File: config.mk
export PLATFORM = ihp-sg13g2
export DESIGN_NAME = pwm_multi
export DESIGN_NICKNAME = d
export VERILOG_FILES = /design/src/rtl/pwm_pkg.sv /design/src/rtl/pwm_chan.sv /design/src/rtl/pwm_multi.sv
export SDC_FILE = /design/constraint.sdc
export NUM_CORES = 1
export LEC_CHECK = 0
export BUFFER_PORTS_ARGS = -buffer_cell sg13g2_buf_2
export CORE_AREA = 18 18 111 123
export CTS_BUF_LIST = sg13g2_buf_8 sg13g2_buf_16
export DETAILED_ROUTE_END_ITERATION = 8
export DIE_AREA = 0 0 129 141
export PLACE_DENSITY = 0.81
export SLEW_MARGIN = 10
export SYNTH_ARGS = -nofsm -noshare
export SYNTH_HDL_FRONTEND = slang
export SYNTH_SLANG_ARGS = --single-unit
export TNS_END_PERCENT = 100
File: constraint.sdc
create_clock -name clk -period 2.8 [get_ports clk]
set_input_delay 0.56 -clock clk [delete_from_list [all_inputs] [get_ports clk]]
set_output_delay 0.56 -clock clk [all_outputs]
set_load 0.1 [all_outputs]
File: src/rtl/pwm_pkg.sv
// Shared definitions for the multi-channel PWM generator.
//   DEF_CNT_W / DEF_PRESC_W : default counter and prescaler widths
//   pwm_ch_cfg_t            : per-channel register-map payload
//   clog2_min1()            : index width helper, never returns 0
package pwm_pkg;

  localparam int unsigned DEF_CNT_W   = 8;
  localparam int unsigned DEF_PRESC_W = 4;

  typedef struct packed {
    logic [DEF_CNT_W-1:0] duty;
  } pwm_ch_cfg_t;

  // Width needed to index n items; a single item still gets a 1-bit index.
  function automatic int unsigned clog2_min1(input int unsigned n);
    return (n <= 1) ? 1 : $clog2(n);
  endfunction

endpackage

File: src/rtl/pwm_chan.sv
// One PWM compare channel: shadow duty, active duty and the output flop.
// Optional macro PWM_MULTI_RAMP_EN: active duty slews toward shadow by at
// most RAMP_STEP per wrap and restarts from 0 when the block is re-enabled.
// Ports:
//   clk, rst  : clock, asynchronous active-high reset
//   wrap      : period boundary (includes the enable rising edge)
//   restart   : enable rising edge
//   wr, val   : shadow duty write strobe and value
//   cnt       : shared period counter
//   en        : compare enable (low forces the output low)
//   pwm       : registered PWM output
module pwm_chan
  import pwm_pkg::*;
#(
  parameter int unsigned CNT_W     = DEF_CNT_W,
  parameter int unsigned RAMP_STEP = 1
) (
  input  logic             clk,
  input  logic             rst,
  input  logic             wrap,
  input  logic             restart,
  input  logic             wr,
  input  logic [CNT_W-1:0] val,
  input  logic [CNT_W-1:0] cnt,
  input  logic             en,
  output logic             pwm
);

  logic [CNT_W-1:0] shadow_q, shadow_d;
  logic [CNT_W-1:0] duty_q, duty_d;
  logic             pwm_q, pwm_d;

`ifdef PWM_MULTI_RAMP_EN
  localparam logic [CNT_W-1:0] STEP = CNT_W'(RAMP_STEP);
  logic [CNT_W-1:0] gap_c;
`else
  logic unused_ok;
  assign unused_ok = ^{restart, CNT_W'(RAMP_STEP)};
`endif

  // Shadow capture, active duty update at the boundary, output compare.
  always_comb begin
    shadow_d = shadow_q;
    duty_d   = duty_q;
    if (wr) shadow_d = val;
`ifdef PWM_MULTI_RAMP_EN
    gap_c = '0;
    if (restart) begin
      duty_d = '0;
    end else if (wrap) begin
      // Saturating step toward the shadow value, never overshooting it.
      if (shadow_q >= duty_q) begin
        gap_c  = shadow_q - duty_q;
        duty_d = duty_q + ((gap_c > STEP) ? STEP : gap_c);
      end else begin
        gap_c  = duty_q - shadow_q;
        duty_d = duty_q - ((gap_c > STEP) ? STEP : gap_c);
      end
    end
`else
    if (wrap) duty_d = shadow_q;
`endif
    pwm_d = en && (cnt < duty_q);
  end

  always_ff @(posedge clk or posedge rst) begin
    if (rst) begin
      shadow_q <= '0;
      duty_q   <= '0;
      pwm_q    <= 1'b0;
    end else begin
      shadow_q <= shadow_d;
      duty_q   <= duty_d;
      pwm_q    <= pwm_d;
    end
  end

  assign pwm = pwm_q;

endmodule

File: src/rtl/pwm_multi.sv
// Multi-channel PWM generator: shared prescaler and period counter driving
// NCH double-buffered compare channels. Duty and period changes land only on
// a period boundary. Optional macro PWM_MULTI_RAMP_EN enables duty slew
// limiting inside each channel.
// Ports:
//   clk, rst     : clock, asynchronous active-high reset
//   en           : global run enable
//   presc        : counter advances once every presc+1 clocks
//   period_in    : terminal count (period is period_in+1 counter steps)
//   duty_wr      : single-cycle duty write strobe
//   duty_ch      : channel index for the write (out-of-range ignored)
//   duty_val     : duty value to write
//   pwm_out      : registered PWM outputs
//   period_tick  : one-clock pulse after each counter wrap
//   busy         : high while enabled and counting
module pwm_multi
  import pwm_pkg::*;
#(
  parameter int unsigned CNT_W     = DEF_CNT_W,
  parameter int unsigned NCH       = 2,
  parameter int unsigned PRESC_W   = DEF_PRESC_W,
  parameter int unsigned RAMP_STEP = 1
) (
  input  logic                        clk,
  input  logic                        rst,
  input  logic                        en,
  input  logic [PRESC_W-1:0]          presc,
  input  logic [CNT_W-1:0]            period_in,
  input  logic                        duty_wr,
  input  logic [clog2_min1(NCH)-1:0]  duty_ch,
  input  logic [CNT_W-1:0]            duty_val,
  output logic [NCH-1:0]              pwm_out,
  output logic                        period_tick,
  output logic                        busy
);

  localparam int unsigned CH_W = clog2_min1(NCH);

  logic               en_q, en_d;
  logic [PRESC_W-1:0] pcnt_q, pcnt_d;
  logic [CNT_W-1:0]   cnt_q, cnt_d;
  logic [CNT_W-1:0]   period_act_q, period_act_d;
  logic               tick_q, tick_d;
  logic               busy_q, busy_d;

  logic en_rise_c, step_c, wrap_c, load_c, run_c;

  // Prescaler, period counter and period double-buffer.
  always_comb begin
    en_d         = en;
    pcnt_d       = pcnt_q;
    cnt_d        = cnt_q;
    period_act_d = period_act_q;
    tick_d       = 1'b0;
    busy_d       = en;

    en_rise_c = en && !en_q;
    // >= keeps the prescaler bounded if presc drops below the running count.
    step_c    = (pcnt_q >= presc);
    wrap_c    = en && !en_rise_c && step_c && (cnt_q == period_act_q);
    load_c    = wrap_c || en_rise_c;
    run_c     = en && !en_rise_c;

    if (!en) begin
      pcnt_d = '0;
      cnt_d  = '0;
    end else if (en_rise_c) begin
      // Enable edge acts as a boundary; counting starts on the next clock.
      pcnt_d       = '0;
      cnt_d        = '0;
      period_act_d = period_in;
    end else begin
      pcnt_d = step_c ? '0 : pcnt_q + 1'b1;
      if (step_c) cnt_d = wrap_c ? '0 : cnt_q + 1'b1;
      if (wrap_c) begin
        period_act_d = period_in;
        tick_d       = 1'b1;
      end
    end
  end

  always_ff @(posedge clk or posedge rst) begin
    if (rst) begin
      en_q         <= 1'b0;
      pcnt_q       <= '0;
      cnt_q        <= '0;
      period_act_q <= '0;
      tick_q       <= 1'b0;
      busy_q       <= 1'b0;
    end else begin
      en_q         <= en_d;
      pcnt_q       <= pcnt_d;
      cnt_q        <= cnt_d;
      period_act_q <= period_act_d;
      tick_q       <= tick_d;
      busy_q       <= busy_d;
    end
  end

  assign period_tick = tick_q;
  assign busy        = busy_q;

  // One compare channel per output; write strobe decoded by index.
  for (genvar i = 0; i < NCH; i++) begin : g_ch
    pwm_chan #(
      .CNT_W     (CNT_W),
      .RAMP_STEP (RAMP_STEP)
    ) u_chan (
      .clk     (clk),
      .rst     (rst),
      .wrap    (load_c),
      .restart (en_rise_c),
      .wr      (duty_wr && (duty_ch == CH_W'(i))),
      .val     (duty_val),
      .cnt     (cnt_q),
      .en      (run_c),
      .pwm     (pwm_out[i])
    );
  end

endmodule

==> impl_results.md <==
* Hold-fix buffers at CTS at 0
* Detailed Place HPWL at 5723 um
* Slew @ Worst Pin at 0.4771 ns
* Final core occ at 0.5713
* Die H at 141 um
* Top-area cell type share of the netlist area at 0.5410
* Post-synthesis sequential area ratio at 0.5410
* Post-route DRC at 0
* WL final at 7241 um
* Ys Warns at 1
* Metal2 Use GR at 0.1590
* Final GP Congestion at 0.4719
* Critical path class: primary input to flip-flop
* CTS Root Cell: buf_8
* Grt ovf at 0
* Max-slew violation count at 0
* I/O Pins at 29
* Startpoint types: primary input
* Final Hold Violating Endpoints at 0
* Vias in the first global route at 1843
* DIE WIDTH at 129 um
* Final period util at 0.6911
* GR Util Metal4 at 0.001278
* Worst Setup Slack post-DPL at 0.6508 ns
* CTS buffer count at 9
* Max-cap viol count at 0
* Via Count at 1811
* DRT Pass-1 Iters at 4
* Leakage at 283.8 nW
* Crit path max fanout at 8
* Crit-path slowest cell: o21ai_1
* Net Count, Synth at 276
* Yosys top cell by area: dfrbpq_1
* Antenna fix cells at 0
* Core Footprint at 9455 um2
* R2R setup slack at 1.02 ns
* First-pass GRT wire length at 11660 um
* Status: complete, no violations
* Cts repair resizes at 0
* Period minus WS final at 1.935 ns
* Syn Std Cell Area at 5071 um2
* Worst R2R End: g_ch[0].u_chan.duty_q[0]
* R2r startpoint: pcnt_q[1]
* Initial antenna violation count at 0
* Reg2reg path depth at 7
* Critical path endpoint category: flip-flop
* Final setup viols at 0
* Hold WC Path Type: flip-flop to flip-flop
* Ratio of cells with drive above 1 in the final layout at 0.1319
* Initial detailed-routing violation count at 100
* Wirelength per Cell at 25.14 um
* Worst rel slew slack at 0.8097
* Arr. time, crit path at 1.99 ns
* RSZ-0062 raised after global routing: no
* Fillers at 496
* Largest net degree at the start of global routing at 9
* Top post-synthesis cells by area: dfrbpq_1 (54%), mux2_1 (14%), xnor2_1 (2.9%), nand2b_1 (2.5%), o21ai_1 (2.3%)
* Clock sink count at 56
* Worst-path clk slew at 0.03 ns
* Initial Util at 0.5364
* Max-fanout violation count at 0
* Vias/cell at 6.288
* Number of I/O port buffers at 28
* PwrDens at 342.5 nW/um2
* Hold EP: pcnt_q[0]
* Area Overhead vs Synth at 6.512%
* # nets final at 315
* Num tapcells at 0
* DRT antenna net count at 0
* CTS tree: built
* DIE AREA at 18190 um2
* VDD IR-drop max at 3.705 mV
* Mapped Avg Cell Area at 20.20 um2
* H-tree levels at 3
* Worst hold path depth at 1
* Max stage delay on crit path at 0.39 ns
* Num rows at 27
* Cell chain of the critical path: buf_2 > nor2b_2 > o21ai_1 > a21o_1 > a21o_1 > o21ai_1 > buf_1 > mux2_1
* Clk Latency, worst-skew pair at 0.17 ns
* Cell family with most CP delay: compound AO/OA/AOI/OAI gates
* Metal3 GRT Util at 0.08491
* GRT busiest layer: Metal2
* Skew final at 0.004018 ns
* Crit path buf inv count at 2
* HP Start: pcnt_q[0]
* # Post-CTS Setup Buffers at 0
* Total Routing Usage GR at 0.05930
* Syn Inst Count at 251
* Sum Neg Setup Slack at 0 ns
* Setup WS post-layout at 0.8648 ns
* Clock tree buffer depth at 2
* Critical Path RT at 2.86 ns
* Cell variety after synth at 30
* #FFs+latches synth at 56
* Max Fclk at 516.7 MHz
==> cells in the mapped netlist <==
master / number
buf_8: 2
nand2_1: 14
nor2b_2: 1
nor4_1: 1
mux2_1: 40
buf_4: 3
xor2_1: 5
nand3_1: 7
or2_1: 1
o21ai_1: 13
and4_1: 1
nand2b_1: 14
a21oi_1: 6
nor3_1: 8
and3_1: 2
nor2b_1: 10
a21o_1: 2
and2_1: 3
buf_2: 3
buf_16: 2
a221oi_1: 6
inv_1: 11
nor2_1: 10
a22oi_1: 3
nand3b_1: 2
nand4_1: 6
buf_1: 7
xnor2_1: 10
dfrbpq_1: 56
or4_1: 2
==> worst max-delay path by stage <==
| stage | slack (ns) | to | cells after the start | startpoint |
|---|---|---|---|---|
| 2_1_floorplan | 1.05 | busy | 1 | rst |
| 3_3_place_gp | 0.71 | g_ch[1].u_chan.duty_q[3] | 8 | presc[1] |
| 3_5_place_dp | 0.65 | g_ch[0].u_chan.duty_q[0] | 8 | presc[1] |
| 4_1_cts | 0.85 | g_ch[1].u_chan.duty_q[4] | 8 | presc[1] |
| 6_report | 0.86 | g_ch[0].u_chan.duty_q[0] | 8 | presc[1] |
| 5_1_grt | 0.73 | g_ch[0].u_chan.duty_q[0] | 8 | presc[1] |
==> routing by layer <==
metal,part of all wire,wire [um],up-vias
Metal1,-,-,988
Metal2,0.55,4002,783
Metal3,0.41,2936,35
Metal4,0.031,225,5
Metal5,0.011,78,-
==> worst reg2reg max path, stage by stage, from the launching register on <==
cell	delay [ns]
dfrbpq_1	0.22
nor2b_2	0.12
o21ai_1	0.11
a21o_1	0.14
a21o_1	0.19
o21ai_1	0.39
buf_1	0.28
mux2_1	0.20
==> final cells by class <==
class	count	area [um2]	area share
Timing Repair Buffer	45	377.4	0.06987
Inverter	11	59.88	0.01108
Multi-Input combinational cell	167	2009	0.3719
Clock buffer	9	212.3	0.03930
Sequential cell	56	2743	0.5079
==> where the power goes <==
group          total (W)  switching (W)  internal [W]
Combinational   0.000187      0.0000832      0.000103
Clock           0.000406       0.000169      0.000236
Sequential       0.00126      0.0000472       0.00121
Total            0.00185       0.000300       0.00155
==> cells in the final DEF, fill, tap and decap left out, types with 3 or more instances in the layout <==
cell type / instances
dfrbpq_1: 56
mux2_1: 40
buf_2: 28
buf_1: 17
nand2b_1: 14
nand2_1: 14
o21ai_1: 13
inv_1: 11
nor2b_1: 10
nor2_1: 10
xnor2_1: 10
buf_8: 9
nor3_1: 8
nand3_1: 7
nand4_1: 6
a21oi_1: 6
a221oi_1: 6
xor2_1: 5
and2_1: 3
a22oi_1: 3
==> state kept, by name (all words and copies together), names as in the netlist <==
signal	count
g_ch.u_chan.pwm	2
busy	1
cnt_q	8
period_act_q	8
pcnt_q	4
period_tick	1
g_ch.u_chan.shadow_q	16
g_ch.u_chan.duty_q	16
==> cells by family (layout without fill, tap and decap cells) <==
family                 Yosys count  after routing  synth area share
buffers and inverters           28             65           0.06297
multiplexers                    40             40            0.1431
AO/OA/AOI/OAI                   30             30           0.06259
AND/OR/NAND/NOR                 82             82            0.1474
XOR/XNOR                        15             15           0.04293
flip-flops                      56             56            0.5410
==> per-stage QoR <==
| step | total power, W | area [um2] | std cells | hold WS, ns |
|---|---|---|---|---|
| 2_1_floorplan | 0.001409 | 5071 | 251 | 0.2791 |
| 3_3_place_gp | 0.001445 | 5189 | 279 | 0.3090 |
| 3_5_place_dp | 0.001456 | 5189 | 279 | 0.3068 |
| 4_1_cts | 0.001867 | 5401 | 288 | 0.3155 |
| 5_1_grt | 0.001921 | 5401 | 288 | 0.3242 |
| 6_report | 0.001850 | 5401 | 288 | 0.3102 |
Note: power is estimated with default switching activity, not from simulation.
